[src/rtl/uop_queue_if.sv]
// uop_queue_if: shared types and the ucode/rename handshake bundle for uop_queue.
// The package holds the uop and nuke packet types used on both sides of the queue.
// Modport slave is the queue's view; modport master is the ucode/rename/retire side.

package uop_queue_pkg;
    typedef struct packed {
        logic [7:0]  opcode;
        logic [15:0] simid;
    } t_uinstr;

    typedef struct packed {
        logic valid;
    } t_nuke_pkt;
endpackage

interface uop_queue_if #(parameter int DEPTH = 4);
    import uop_queue_pkg::*;

    t_nuke_pkt                    nuke_rb1;
    logic                         valid_uc0;
    t_uinstr                      uinstr_uc0;
    logic                         rename_ready_rn0;
    logic                         valid_rn0;
    t_uinstr                      uinstr_rn0;
    logic                         rename_accept_rn0;
    logic [$clog2(DEPTH):0]       occupancy_rn0;

    modport slave (
        input  nuke_rb1,
        input  valid_uc0,
        input  uinstr_uc0,
        input  rename_accept_rn0,
        output rename_ready_rn0,
        output valid_rn0,
        output uinstr_rn0,
        output occupancy_rn0
    );

    modport master (
        output nuke_rb1,
        output valid_uc0,
        output uinstr_uc0,
        output rename_accept_rn0,
        input  rename_ready_rn0,
        input  valid_rn0,
        input  uinstr_rn0,
        input  occupancy_rn0
    );
endinterface

[src/rtl/uop_queue.sv]
// uop_queue: decoupling FIFO between ucode (uc0) and rename (rn0).
// Ready is derived from flops only, so a full queue never passes through a
// same-cycle dequeue. A retire nuke empties the queue at the next edge.
// Optional feature: define UOPQ_BYPASS_EN to forward a uop arriving at an empty
// queue straight to rename in the same cycle.

module uop_queue_chk #(parameter int DEPTH = 4) (
    input logic                   clk,
    input logic                   reset,
    input logic [$clog2(DEPTH):0] count_i,
    input logic                   enq_i,
    input logic                   deq_i
);
    localparam int CNT_W = $clog2(DEPTH) + 1;
    localparam logic [CNT_W-1:0] FULL_CNT = CNT_W'(DEPTH);

    a_count_bound: assert property (@(posedge clk) disable iff (reset) count_i <= FULL_CNT);
    a_no_enq_full: assert property (@(posedge clk) disable iff (reset) !(enq_i && (count_i == FULL_CNT)));
    a_no_deq_empty: assert property (@(posedge clk) disable iff (reset) !(deq_i && (count_i == {CNT_W{1'b0}})));
endmodule

module uop_queue
    import uop_queue_pkg::*;
#(
    parameter int DEPTH = 4
) (
    input logic       clk,
    input logic       reset,
    uop_queue_if.slave uq
);
    localparam int PTR_W = $clog2(DEPTH);
    localparam int CNT_W = PTR_W + 1;
    localparam logic [CNT_W-1:0] FULL_CNT = CNT_W'(DEPTH);

    t_uinstr          mem_q [DEPTH];
    logic [PTR_W-1:0] wr_ptr_q, wr_ptr_d;
    logic [PTR_W-1:0] rd_ptr_q, rd_ptr_d;
    logic [CNT_W-1:0] count_q, count_d;

    logic ready_s;
    logic nonempty_s;
    logic nuke_s;
    logic offer_s;
    logic bypass_s;
    logic enq_s;
    logic deq_s;

    // Handshake qualification: ready/valid come from flops, nuke kills enq and deq.
    always_comb begin
        nuke_s     = uq.nuke_rb1.valid;
        ready_s    = ~reset & (count_q != FULL_CNT);
        nonempty_s = ~reset & (count_q != {CNT_W{1'b0}});
        offer_s    = uq.valid_uc0 & ready_s & ~nuke_s;
        deq_s      = nonempty_s & uq.rename_accept_rn0 & ~nuke_s;
`ifdef UOPQ_BYPASS_EN
        // An empty queue forwards the incoming uop; if rename takes it, nothing is stored.
        bypass_s   = offer_s & (count_q == {CNT_W{1'b0}});
        enq_s      = offer_s & ~(bypass_s & uq.rename_accept_rn0);
`else
        bypass_s   = 1'b0;
        enq_s      = offer_s;
`endif
    end

    assign uq.rename_ready_rn0 = ready_s;
    assign uq.valid_rn0        = nonempty_s | bypass_s;
    assign uq.uinstr_rn0       = bypass_s ? uq.uinstr_uc0 : mem_q[rd_ptr_q];
    assign uq.occupancy_rn0    = reset ? {CNT_W{1'b0}} : count_q;

    // Next-state for pointers and count; reset beats nuke beats enq/deq.
    always_comb begin
        wr_ptr_d = wr_ptr_q;
        rd_ptr_d = rd_ptr_q;
        count_d  = count_q;
        if (reset || nuke_s) begin
            wr_ptr_d = {PTR_W{1'b0}};
            rd_ptr_d = {PTR_W{1'b0}};
            count_d  = {CNT_W{1'b0}};
        end else begin
            if (enq_s) begin
                wr_ptr_d = wr_ptr_q + PTR_W'(1);
            end else begin
                wr_ptr_d = wr_ptr_q;
            end
            if (deq_s) begin
                rd_ptr_d = rd_ptr_q + PTR_W'(1);
            end else begin
                rd_ptr_d = rd_ptr_q;
            end
            count_d = count_q + CNT_W'(enq_s) - CNT_W'(deq_s);
        end
    end

    // Control state register.
    always_ff @(posedge clk) begin
        wr_ptr_q <= wr_ptr_d;
        rd_ptr_q <= rd_ptr_d;
        count_q  <= count_d;
    end

    // Entry storage; data is intentionally not reset.
    always_ff @(posedge clk) begin
        if (enq_s) begin
            mem_q[wr_ptr_q] <= uq.uinstr_uc0;
        end
    end

    uop_queue_chk #(.DEPTH(DEPTH)) u_chk (
        .clk     (clk),
        .reset   (reset),
        .count_i (count_q),
        .enq_i   (enq_s),
        .deq_i   (deq_s)
    );
endmodule

[src/flat_wrapper.sv]
// flat-port wrapper written by rule: the top's interface ports become plain ports
module uop_queue_flat import uop_queue_pkg::*;
#(
    parameter int DEPTH = 4
)
  (clk, reset, uq_nuke_rb1, uq_valid_uc0, uq_uinstr_uc0, uq_rename_accept_rn0, uq_rename_ready_rn0, uq_valid_rn0, uq_uinstr_rn0, uq_occupancy_rn0);
  uop_queue_if #(.DEPTH(DEPTH)) uq_i ();
  input logic clk;
  input logic reset;
  input wire logic [$bits(uq_i.nuke_rb1)-1:0] uq_nuke_rb1;
  input wire logic [$bits(uq_i.valid_uc0)-1:0] uq_valid_uc0;
  input wire logic [$bits(uq_i.uinstr_uc0)-1:0] uq_uinstr_uc0;
  input wire logic [$bits(uq_i.rename_accept_rn0)-1:0] uq_rename_accept_rn0;
  output wire logic [$bits(uq_i.rename_ready_rn0)-1:0] uq_rename_ready_rn0;
  output wire logic [$bits(uq_i.valid_rn0)-1:0] uq_valid_rn0;
  output wire logic [$bits(uq_i.uinstr_rn0)-1:0] uq_uinstr_rn0;
  output wire logic [$bits(uq_i.occupancy_rn0)-1:0] uq_occupancy_rn0;
  assign uq_i.nuke_rb1 = uq_nuke_rb1;
  assign uq_i.valid_uc0 = uq_valid_uc0;
  assign uq_i.uinstr_uc0 = uq_uinstr_uc0;
  assign uq_i.rename_accept_rn0 = uq_rename_accept_rn0;
  assign uq_rename_ready_rn0 = uq_i.rename_ready_rn0;
  assign uq_valid_rn0 = uq_i.valid_rn0;
  assign uq_uinstr_rn0 = uq_i.uinstr_rn0;
  assign uq_occupancy_rn0 = uq_i.occupancy_rn0;
  uop_queue #(.DEPTH(DEPTH)) u_core (.clk(clk), .reset(reset), .uq(uq_i));
endmodule
[config.mk]
export PLATFORM = ihp-sg13g2
export DESIGN_NAME = uop_queue_flat
export DESIGN_NICKNAME = d
export VERILOG_FILES = /design/src/rtl/uop_queue_if.sv /design/src/rtl/uop_queue.sv /design/src/flat_wrapper.sv
export SDC_FILE = /design/constraint.sdc
export NUM_CORES = 1
export LEC_CHECK = 0
export BUFFER_PORTS_ARGS = -buffer_cell sg13g2_buf_2
export CAP_MARGIN = 40
export CORE_MARGIN = 24
export CORE_UTILIZATION = 30
export CTS_CLUSTER_SIZE = 7
export DETAILED_ROUTE_END_ITERATION = 6
export PLACE_DENSITY = 0.48
export SLEW_MARGIN = 20
export SYNTH_ARGS = -nofsm -noshare
export SYNTH_HDL_FRONTEND = slang
export SYNTH_SLANG_ARGS = --single-unit
[constraint.sdc]
create_clock -name clk -period 1.9 [get_ports clk]
set_input_delay 0.285 -clock clk [delete_from_list [all_inputs] [get_ports clk]]
set_output_delay 0.285 -clock clk [all_outputs]
set_load 0.03 [all_outputs]
==> results of run 1 <==
## registers in the layout, indices dropped and copies added (netlist names), named ones only
signal / count
u_core.wr_ptr_q: 2
u_core.count_q: 3
u_core.mem_q: 96
u_core.rd_ptr_q: 2
## layer usage
layer   wire [um]  global-route usage [%]  vias up  share of wire, %
Metal5          0                       0        -                 0
Metal3       6860                    7.41        0                48
Metal2       7490                    9.70     1224                52
Metal4          0                       0        0                 0
Metal1          -                       -     1487                 -
## power by group through the flow
stage / Combinational (mW) / Sequential (mW) / Clock, mW
after global routing: 0.602 / 3.42 / 2.05
after floorplan: 0.397 / 3.40 / 0
after global placement: 0.556 / 3.44 / 0
after detailed placement: 0.560 / 3.44 / 0
final: 0.550 / 3.40 / 1.92
after CTS: 0.564 / 3.41 / 1.97
## per-stage QoR
stage / cell area (sq um) / utilization [%] / power (mW) / setup WS [ps] / hold slack [ps]
6_report: 10600 / 38.6 / 5.87 / 279 / 197
5_1_grt: 10600 / 38.6 / 6.07 / 123 / 172
4_1_cts: 10600 / 38.6 / 5.94 / 196 / 174
3_5_place_dp: 9790 / 35.8 / 3.99 / 346 / 309
3_3_place_gp: 9790 / 35.8 / 3.99 / 353 / 309
2_1_floorplan: 9290 / - / 3.80 / 644 / 299
## synthesized netlist by cell type (3+ instances only)
master / number / area share (%)
sg13g2_dfrbpq_1: 105 / 60
sg13g2_buf_2: 10 / 1.1
sg13g2_inv_1: 4 / 0.26
sg13g2_mux2_2: 4 / 0.94
sg13g2_mux4_1: 24 / 11
sg13g2_and2_1: 3 / 0.32
sg13g2_nor2_1: 8 / 0.68
sg13g2_buf_1: 5 / 0.43
sg13g2_buf_8: 3 / 0.83
sg13g2_a21oi_1: 4 / 0.43
sg13g2_nor3_1: 3 / 0.32
sg13g2_nand2_1: 3 / 0.26
sg13g2_nand3_1: 3 / 0.32
sg13g2_nor2b_1: 3 / 0.32
sg13g2_mux2_1: 92 / 20
sg13g2_o21ai_1: 6 / 0.64
## final cells by class
cell class              count  area share [%]
flip-flops and latches    105            48.6
multi-input cells         169            29.7
tie cells                 105            7.20
clock buffers              17            7.08
repair buffers             83            6.81
clock inverters             7           0.360
inverters                   4           0.206
## logic make-up (layout without fill, tap and decap cells)
logic type                after synthesis  after routing  synth area share (%)
DFF                                   105            105                  60.3
and+or+nand+nor                        36             36                  4.08
other                                   1            105                0.0851
buffers and inverters                  23            111                  2.74
muxes                                 120            120                  31.2
AOI/OAI and AO/OA                      10             10                  1.06
xor gates and xnor gates                3              3                 0.510
## path summary, 6_finish.rpt
check | depth (start not counted) | to | slack [ps] | from
max reg2reg | 5 | u_core.mem_q[2][10]$_DFFE_PP_ | 510 | u_core.count_q[1]$_SDFF_PP0_
min reg2reg | 1 | u_core.mem_q[2][11]$_DFFE_PP_ | 310 | u_core.mem_q[2][11]$_DFFE_PP_
min | 2 | u_core.mem_q[3][22]$_DFFE_PP_ | 200 | uq_uinstr_uc0[22]
max | 3 | uq_uinstr_rn0[0] | 280 | flip-flop
==> results.txt, run 1 <==
----------------------------------------------------
[Status]
  Run status ... complete, but fails checks
  Violations in the final reports ... fanout limit

[Die]
  Area of the placeable core ... 0.0274 sq mm
  Taps Inserted ... 0
  Die Y ... roughly 220 um
  Number of top-level pins ... 58
  Area enclosed by the die boundary ... 0.0469 sq mm
  Row count ... 43
  Die span in x ... approximately 220 um
  Starting utilization of the core area ... 31.2%

[STA]
  Number of max-fanout violations in the final report ... 1
  Period Utilization, post-route ... 85.3%
  Final setup viols ... 0
  Final Max Tran Viols ... 0
  Setup TNS ... 0 ps
  Setup repair after global routing missed its margin ... false
  Slew at the pin closest to its max-slew limit ... between 300 and 400 ps
  Max-Slew Margin vs Limit ... roughly 90%
  Number of hold violations in the final report ... 0
  Final Skew ... 1.78 ps
  Post-layout minimum cycle time ... 1620 ps
  F_max ... 617 MHz

[Clock network]
  Number of post-CTS setup repair buffers ... 0
  Number of sinks on the clock net ... 105
  Number of cells upsized or downsized after cts ... 0
  Clk Latency, worst-skew pair ... 300 ps
  Root buffer cell ... sg13g2_buf_8
  Number of buffers added by the clock tree synthesis step ... 17
  Number of buffers inserted for hold repair after clock tree synthesis ... 0
  Number of H-tree branching levels ... 4
  Clock tree from TritonCTS ... built
  CTS max path bufs ... 2
  Clock transition at the register clock pins on the worst setup and hold paths after CTS ... 30 ps

[Pwr]
  Power share of the sequential group ... 58.0%
  PwrDens ... 555 mW/mm^2
  Switching power share of the total ... 16.7%
  Net Sw Power ... about 0.98 mW
  Proportion of power drawn by the clock network ... 32.7%
  Cell Int Power ... 4.89 mW
  Peak ir drop on the vdd network ... slightly below 7 mV
  Part of the power in combinational logic ... 9.4%
  Static power due to leakage ... 1110 nW

[Worst setup path]
  Critical Setup Path Class ... reg -> out
  Number of buffers and inverters on the critical path ... 2
  Most used cell along the critical path ... sg13g2_buf_2
  Endpoint kind of the worst setup timing path ... primary output
  CP max FO ... 7
  Family of cells with the greatest summed delay on the critical path ... buffers and inverters
  Arrival time reported for the critical path endpoint ... 1340 ps
  Category of the worst setup path launch point ... flip-flop
  Max stage delay on crit path ... about 340 ps
  Crit path max-delay cell type ... sg13g2_dfrbpq_1
  CP required ... roughly 1600 ps
  CP cell instances ... buf_2 -> mux4_1 -> buf_2

[Layout]
  Count of fill cells added during filler insertion ... 1,651
  Layout Area Growth over Synthesis ... 24.0%
  Inserted Diodes ... 0
  Most frequent cells in the layout ... sg13g2_dfrbpq_1, sg13g2_tiehi, sg13g2_mux2_1
  Final standard cell count with taps included and fillers excluded ... 490
  Area occupied by multi-input gates ... 0.00315 sq mm
  Sequential Area ... 0.00514 sq mm
  # nets final ... ~510
  Share of post-route cells with drive strength above 1 ... 18.2%

[Job]
  # Max-Cap Violations ... 0

[Route]
  Final ANT Viol Nets ... 0
  Post-detailed-routing wire length ... between 10,000 and 15,000 um
  Violation count after the first detailed-route iteration ... 69
  Via density ... about 5.5
  Post-DR wirelength/cell ... 29.3 um
  DRC violations left ... 0
  Total number of vias ... 2,711
  TritonRoute pass-1 iters ... 4

[Synth]
  Proportion of synthesized chip area in sequential cells ... 60.3%
  Average cell area after synthesis ... 28.6 sq um
  Main synth FF type ... sg13g2_dfrbpq_1
  Number of cells produced by synthesis ... 298
  Synth Cell Area ... 0.00853 sq mm
  Number of distinct library cell variants in the gate-level netlist after synthesis ... 30
  Count of state elements after synthesis ... 105
  Warnings, synthesis ... 1

[Global route]
  Initial antenna violation count ... 0
  Overflow left after global routing ... 0
  Maximum number of pins on one net before global-route repair ... 17
  GRT Resource Usage Total ... 4.22%
  Via count of the first global-routing pass ... 3,163
  First-pass GRT wire length ... around 22,000 um

[Placement]
  Number of buffer cells added on primary ports ... 57
  HPWL reported at the end of detailed placement ... between 10,000 and 15,000 um
  Dpl cells ... 466
  Gpl congestion ... 0.513

[Worst hold path]
  Type of the worst min-delay path ... in -> reg

----------------------------------------------------
Power figures use the tool's default switching activity.
==> run 2: changes to the inputs <==
--- a/config.mk
+++ b/config.mk
@@ -11,6 +11,7 @@
 export CORE_UTILIZATION = 30
 export CTS_CLUSTER_SIZE = 7
 export DETAILED_ROUTE_END_ITERATION = 6
+export GPL_TIMING_DRIVEN = 0
 export PLACE_DENSITY = 0.48
 export SLEW_MARGIN = 20
 export SYNTH_ARGS = -nofsm -noshare
==> run 2 against run 1 <==
The flow still finishes with violations (fanout limit). Global-route usage grew 0.36 points. Worst setup slack lost 120 ps. Sequential cell count is the same. Sequential share of layout area shrank 0.69 points. Clock power is essentially flat. Sequential power is essentially flat. Clock-buffer cell count is the same. Wire length grew 7.9%. Critical endpoint is now uq_uinstr_rn0[18].
==> results.txt, run 2 (same netlist as run 1, synthesis figures left out) <==
----------------------------------------------------
[Route]
  Wire length on Metal3 ... 7310 um (+6.5%)
  Post-detailed-routing wire length ... 15,500 um (+7.9%)
  Via density ... 5.48 (-1.0%)
  Post-DR wirelength/cell ... 31.0 um (+5.8%)
  Violation count after the first detailed-route iteration ... 79 (+14%)
  Routed Metal4 length ... 20 um (+20 um)
  Routed length on Metal2 ... 8170 um (+9.0%)
  DRC violations left ... 0 (unchanged)
  Final ANT Viol Nets ... 0 (unchanged)
  TritonRoute pass-1 iters ... 4 (unchanged)
  Total number of vias ... 2,738 (+1.0%)

[Worst setup path]
  CP max FO ... 8 (+1)
  CP required ... 1620 ps (about the same)
  Arrival time reported for the critical path endpoint ... 1450 ps (+110 ps)
  Category of the worst setup path launch point ... flip-flop
  Max stage delay on crit path ... 330 ps (about the same)
  CP cell instances ... buf_2 -> buf_4 -> mux4_1 -> buf_2
  Endpoint kind of the worst setup timing path ... primary output
  Crit path max-delay cell type ... sg13g2_dfrbpq_1
  Critical Setup Path Class ... reg -> out
  Most used cell along the critical path ... sg13g2_buf_2

[Die]
  Starting utilization of the core area ... 31.2% (unchanged)
  Row count ... 43 (unchanged)
  Number of top-level pins ... 58 (unchanged)
  Die Y ... 217 um (unchanged)
  Die span in x ... 217 um (unchanged)
  Area of the placeable core ... 0.0274 sq mm (unchanged)
  Taps Inserted ... 0 (unchanged)
  Area enclosed by the die boundary ... 0.0469 sq mm (unchanged)

[Status]
  Run status ... complete, but fails checks
  Violations in the final reports ... fanout limit

[Clock network]
  Root buffer cell ... sg13g2_buf_8
  Clk Latency, worst-skew pair ... 300 ps (about the same)
  Number of buffers inserted for hold repair after clock tree synthesis ... 0 (unchanged)
  Number of sinks on the clock net ... 105 (unchanged)
  Clock transition at the register clock pins on the worst setup and hold paths after CTS ... 30 ps (about the same)
  Number of buffers added by the clock tree synthesis step ... 17 (unchanged)
  Clock tree from TritonCTS ... built
  Number of H-tree branching levels ... 4 (unchanged)
  CTS max path bufs ... 2 (unchanged)

[Placement]
  Number of buffer cells added on primary ports ... 57 (unchanged)
  HPWL reported at the end of detailed placement ... 11,700 um (+6.7%)
  Gpl congestion ... 0.506 (-1.4%)
  Setup Slack @ Placement ... -196 ps (-542 ps)
  DP Area ... 0.00991 sq mm (+1.2%)
  Dpl cells ... 474 (+1.7%)

[Global route]
  Overflow left after global routing ... 0 (unchanged)
  Initial antenna violation count ... 0 (unchanged)
  Maximum number of pins on one net before global-route repair ... 17 (unchanged)
  First-pass GRT wire length ... 23,400 um (+7.5%)
  Via count of the first global-routing pass ... 3,213 (+1.6%)
  GRT Resource Usage Total ... 4.59% (+0.36 points)

[STA]
  Max-Slew Margin vs Limit ... 87.8% (about the same)
  Post-layout minimum cycle time ... 1740 ps (+118 ps)
  Period Utilization, post-route ... 91.5% (+6.2 points)
  Final Skew ... 4.97 ps (+3.19 ps)
  F_max ... 575 MHz (-6.8%)
  Final Max Tran Viols ... 0 (unchanged)
  Smallest setup slack after layout ... 162 ps (-118 ps)
  Number of hold violations in the final report ... 0 (unchanged)
  Hold_ws ... 198 ps (+0.318 ps)
  Number of max-fanout violations in the final report ... 1 (unchanged)
  Final setup viols ... 0 (unchanged)
  Setup repair after global routing missed its margin ... false
  Slew at the pin closest to its max-slew limit ... 305 ps (-1.71 ps)

[Pwr]
  Power share of the sequential group ... 57.9% (about the same)
  Switching power share of the total ... 16.8% (+0.023 points)
  PwrDens ... 548 mW/mm^2 (-1.3%)
  Proportion of power drawn by the clock network ... 32.6% (about the same)
  Cell Int Power ... 4.89 mW (about the same)
  Static power due to leakage ... 1110 nW (-0.52%)
  Peak ir drop on the vdd network ... 3.61 mV (-48%)
  Net Sw Power ... 0.986 mW (+0.26%)
  Part of the power in combinational logic ... 9.5% (about the same)
  Pwr Total ... 5.88 mW (+0.12%)

[Layout]
  Inserted Diodes ... 0 (unchanged)
  Largest register FFs ... 96 (unchanged)
  Top register by number of flip-flops ... u_core.mem_q
  Area of all placed cells without fillers ... 0.0107 sq mm (+1.4%)
  Layout Area Growth over Synthesis ... 25.8%
  Count of fill cells added during filler insertion ... 1,646 (-0.30%)
  # nets final ... 524 (+1.9%)
  Area occupied by multi-input gates ... 0.00315 sq mm (unchanged)
  Final standard cell count with taps included and fillers excluded ... 500 (+2.0%)
  Largest registers in the final layout ... u_core.mem_q: 96 flops, u_core.count_q: 3 flops
  Most frequent cells in the layout ... sg13g2_dfrbpq_1, sg13g2_tiehi, sg13g2_mux2_1
  Sequential Area ... 0.00514 sq mm (unchanged)
  Share of post-route cells with drive strength above 1 ... 20.0% (+1.8 points)

[Job]
  # Max-Cap Violations ... 0 (unchanged)

[Worst hold path]
  Type of the worst min-delay path ... in -> reg

----------------------------------------------------
-- run 2: changes by cell type in the layout (fill, tap and decap cells not counted) --
cell	previous run	this run
sg13g2_buf_2	65	70
sg13g2_buf_1	18	17
sg13g2_buf_8	1	4
sg13g2_buf_4	0	3
-- run 2: through the flow --
step	util, %	TNS (ps)
floorplan	-	0
global route	39.2	0
detailed placement	36.2	-3040
finish	39.2	0
CTS	39.2	0
global placement	35.8	0
-- run 2: final timing paths --
| path | depth (start not counted) | endpoint | startpoint | slack (ps) |
|---|---|---|---|---|
| worst min register to register | 1 | u_core.mem_q[2][12]$_DFFE_PP_ | u_core.mem_q[2][12]$_DFFE_PP_ | 320 |
| worst max register to register | 9 | u_core.mem_q[0][20]$_DFFE_PP_ | u_core.count_q[0]$_SDFF_PP0_ | 170 |
| worst min-delay path | 2 | u_core.mem_q[3][20]$_DFFE_PP_ | uq_uinstr_uc0[20] | 200 |
| worst max-delay path | 4 | uq_uinstr_rn0[18] | flip-flop | 160 |
-- run 2: what timing repair did --
action,CTS,global route
setup buffers,3,0
pin swaps,1,0
gates resized for setup,4,2
setup endpoints to repair,32,7
-- run 2: area by class of cell --
type / instances / area share (%)
Multi-Input combinational cell: 169 / 29.3
Clock buffer: 17 / 6.98
Sequential cell: 105 / 47.9
Timing Repair Buffer: 75 / 6.22
Buffer: 18 / 1.91
Inverter: 4 / 0.203
Clock inverter: 7 / 0.355
Tie cell: 105 / 7.10
-- run 2: power by group through the flow --
stage	logic [mW]	clock network (mW)	registers, mW
2_1_floorplan	0.397	0	3.40
3_3_place_gp	0.555	0	3.43
3_5_place_dp	0.565	0	3.43
4_1_cts	0.572	1.97	3.41
5_1_grt	0.609	2.05	3.42
6_report	0.558	1.92	3.41
-- run 2: worst max-delay path: cells and delay by family (launching register included) --
kind,cells,cell delay [ps]
DFF,1,330
muxes,1,280
buffers and inverters,3,540
-- run 2: routing by layer --
metal / GRT usage (%) / up-vias / share of wire (%)
Metal1: - / 1503 / -
Metal2: 10.6 / 1229 / 53
Metal3: 8.03 / 6 / 47
Metal4: 0 / 0 / 0.13
Metal5: 0 / - / 0
==> run 3: changes to the inputs <==
--- a/config.mk
+++ b/config.mk
@@ -7,12 +7,14 @@
 export LEC_CHECK = 0
 export BUFFER_PORTS_ARGS = -buffer_cell sg13g2_buf_2
 export CAP_MARGIN = 40
+export CELL_PAD_IN_SITES_DETAIL_PLACEMENT = 0
+export CELL_PAD_IN_SITES_GLOBAL_PLACEMENT = 1
 export CORE_MARGIN = 24
 export CORE_UTILIZATION = 30
 export CTS_CLUSTER_SIZE = 7
 export DETAILED_ROUTE_END_ITERATION = 6
 export GPL_TIMING_DRIVEN = 0
-export PLACE_DENSITY = 0.48
+export PLACE_DENSITY = 0.54
 export SLEW_MARGIN = 20
 export SYNTH_ARGS = -nofsm -noshare
 export SYNTH_HDL_FRONTEND = slang
==> run 3 against run 2 <==
First-iteration DRC count is 24% lower. Clock power hardly changed. Sequential power hardly changed. Global-route usage hardly changed. Die area stayed put. The flow still finishes with violations (fanout limit). Cell count is 0.20% higher. Critical endpoint is now uq_uinstr_rn0[6]. Sequential share of layout area hardly changed. Register-to-register slack better by 30 ps. Critical path type unchanged. Critical path depth is 1 higher.
==> results.txt, run 3 (same netlist as run 1, synthesis figures left out) <==
----------------------------------------------------
[Layout]
  # nets final ... 525 (+0.19%)
  Most frequent cells in the layout ... sg13g2_dfrbpq_1, sg13g2_tiehi, sg13g2_mux2_1
  Final standard cell count with taps included and fillers excluded ... 501 (+0.20%)
  Top register by number of flip-flops ... u_core.mem_q
  Inserted Diodes ... 0 (unchanged)
  Largest register FFs ... 96 (unchanged)
  Layout Area Growth over Synthesis ... 25.9% (about the same)
  Largest registers in the final layout ... u_core.mem_q: 96 flops, u_core.count_q: 3 flops
  Share of post-route cells with drive strength above 1 ... 19.6% (-0.44 points)

[Die]
  Area enclosed by the die boundary ... 0.0469 sq mm (unchanged)
  Starting utilization of the core area ... 31.2% (unchanged)
  Area of the placeable core ... 0.0274 sq mm (unchanged)
  Taps Inserted ... 0 (unchanged)
  Number of top-level pins ... 58 (unchanged)
  Die span in x ... 217 um (unchanged)
  Row count ... 43 (unchanged)
  Die Y ... 217 um (unchanged)

[Pwr]
  Cell Int Power ... 4.89 mW (about the same)
  Proportion of power drawn by the clock network ... 32.8% (+0.2 points)
  Power share of the sequential group ... 57.7% (-0.2 points)
  PwrDens ... 549 mW/mm^2 (+0.26%)
  Switching power share of the total ... 17.0% (+0.24 points)
  Static power due to leakage ... 1110 nW (about the same)
  Net Sw Power ... 1.00 mW (+1.7%)
  Peak ir drop on the vdd network ... 4.88 mV (+35%)
  Pwr Total ... 5.90 mW (+0.29%)
  Part of the power in combinational logic ... 9.5% (about the same)

[STA]
  Post-layout minimum cycle time ... 1820 ps (+80.1 ps)
  Number of hold violations in the final report ... 0 (unchanged)
  Smallest setup slack after layout ... 81.5 ps (-80.1 ps)
  Final Skew ... 17.8 ps (+12.8 ps)
  Period Utilization, post-route ... 95.7% (+4.2 points)
  F_max ... 550 MHz (-4.4%)
  Final setup viols ... 0 (unchanged)
  Final Max Tran Viols ... 0 (unchanged)
  Setup TNS ... 0 ps (unchanged)
  Setup repair after global routing missed its margin ... false
  Number of max-fanout violations in the final report ... 1 (unchanged)
  Slew at the pin closest to its max-slew limit ... 322 ps (+16.3 ps)
  Max-Slew Margin vs Limit ... 87.2% (-0.65 points)

[Clock network]
  Number of buffers inserted for hold repair after clock tree synthesis ... 0 (unchanged)
  Clk Latency, worst-skew pair ... 310 ps (about the same)
  Root buffer cell ... sg13g2_buf_8
  Clock tree from TritonCTS ... built
  Number of sinks on the clock net ... 105 (unchanged)
  Number of buffers added by the clock tree synthesis step ... 17 (unchanged)
  Number of H-tree branching levels ... 4 (unchanged)
  CTS max path bufs ... 2 (unchanged)
  Clock transition at the register clock pins on the worst setup and hold paths after CTS ... 30 ps (about the same)

[Worst setup path]
  Endpoint kind of the worst setup timing path ... primary output
  Critical Setup Path Class ... reg -> out
  Most used cell along the critical path ... sg13g2_buf_2
  CP max FO ... 8 (unchanged)
  Arrival time reported for the critical path endpoint ... 1530 ps (+80 ps)
  Max stage delay on crit path ... 290 ps (-40 ps)
  Category of the worst setup path launch point ... flip-flop
  Crit path max-delay cell type ... sg13g2_mux4_1
  CP cell instances ... buf_1 -> buf_2 -> buf_4 -> mux4_1 -> buf_2
  CP required ... 1620 ps (about the same)

[Route]
  TritonRoute pass-1 iters ... 4 (unchanged)
  DRC violations left ... 0 (unchanged)
  Violation count after the first detailed-route iteration ... 60 (-24%)
  Post-DR wirelength/cell ... 30.8 um (-0.61%)
  Final ANT Viol Nets ... 0 (unchanged)
  Total number of vias ... 2,728 (-0.37%)
  Post-detailed-routing wire length ... 15,400 um (-0.41%)
  Via density ... 5.45 (-0.56%)

[Placement]
  Setup Slack @ Placement ... -208 ps (-11.8 ps)
  Dpl cells ... 474 (unchanged)
  Number of buffer cells added on primary ports ... 57 (unchanged)
  Gpl congestion ... 0.495 (-2.3%)
  HPWL reported at the end of detailed placement ... 11,300 um (-2.8%)

[Global route]
  Via count of the first global-routing pass ... 3,162 (-1.6%)
  GRT Resource Usage Total ... 4.54% (-0.047 points)
  First-pass GRT wire length ... 23,100 um (-1.6%)
  Overflow left after global routing ... 0 (unchanged)
  Initial antenna violation count ... 0 (unchanged)
  Maximum number of pins on one net before global-route repair ... 17 (unchanged)

[Status]
  Run status ... complete, but fails checks
  Violations in the final reports ... fanout limit

[Job]
  # Max-Cap Violations ... 0 (unchanged)

[Worst hold path]
  Type of the worst min-delay path ... in -> reg

----------------------------------------------------
==> run 3: changes by cell type in the layout (fill, tap and decap cells not counted), sizes merged <==
cell | before | now
buf | 110 | 111
==> run 3: power by group through the flow <==
stage               clock [mW]  sequential (mW)  combinational, mW
finish                    1.94             3.40              0.559
global placement             0             3.43              0.557
CTS                       1.99             3.41              0.572
global route              2.06             3.42              0.610
floorplan                    0             3.40              0.397
detailed placement           0             3.43              0.564
==> run 3: per-stage QoR <==
stage	util [%]	hold slack, ps	area (sq um)
4_1_cts	39.2	170	10700
2_1_floorplan	-	299	9290
5_1_grt	39.2	133	10700
3_3_place_gp	35.8	308	9800
3_5_place_dp	36.2	310	9910
6_report	39.2	190	10700
==> run 3: worst paths after layout <==
| check | from | end | slack, ps | cells after the start |
|---|---|---|---|---|
| setup / recovery | flip-flop | uq_uinstr_rn0[6] | 80 | 5 |
| hold / removal | uq_uinstr_uc0[16] | u_core.mem_q[3][16]$_DFFE_PP_ | 190 | 2 |
| hold reg to reg | u_core.mem_q[2][12]$_DFFE_PP_ | u_core.mem_q[2][12]$_DFFE_PP_ | 320 | 1 |
| setup reg to reg | u_core.count_q[0]$_SDFF_PP0_ | u_core.mem_q[2][6]$_DFFE_PP_ | 200 | 9 |
==> run 3: final cells by class <==
| class | instances | area, sq um |
|---|---|---|
| plain buffers | 19 | 212 |
| clock buffers | 17 | 749 |
| clock inverters | 7 | 38.1 |
| fillers | 1645 | 16600 |
| inverters | 4 | 21.8 |
| multi-input cells | 169 | 3150 |
| flip-flops and latches | 105 | 5140 |
| tie cells | 105 | 762 |
| repair buffers | 75 | 664 |
==> run 3: what timing repair did <==
| item | CTS | global route |
|---|---|---|
| resized for setup | 4 | 0 |
| setup buffers | 3 | 0 |
| setup endpoints to repair | 32 | 0 |
==> run 3: worst max-delay path: cells and delay by family (launching register included) <==
kind	cells	cell delay, ps
buffers and inverters	4	780
flip-flops	1	170
multiplexers	1	290
==> run 3: per-layer routing <==
layer   vias to the layer above  wire (um)  share of wire, %  track usage [%]
Metal1                     1507          -                 -                -
Metal2                     1215       7610                49             9.81
Metal3                        6       7810                51             8.45
Metal4                        0         12             0.078                0
Metal5                        -          0                 0                0
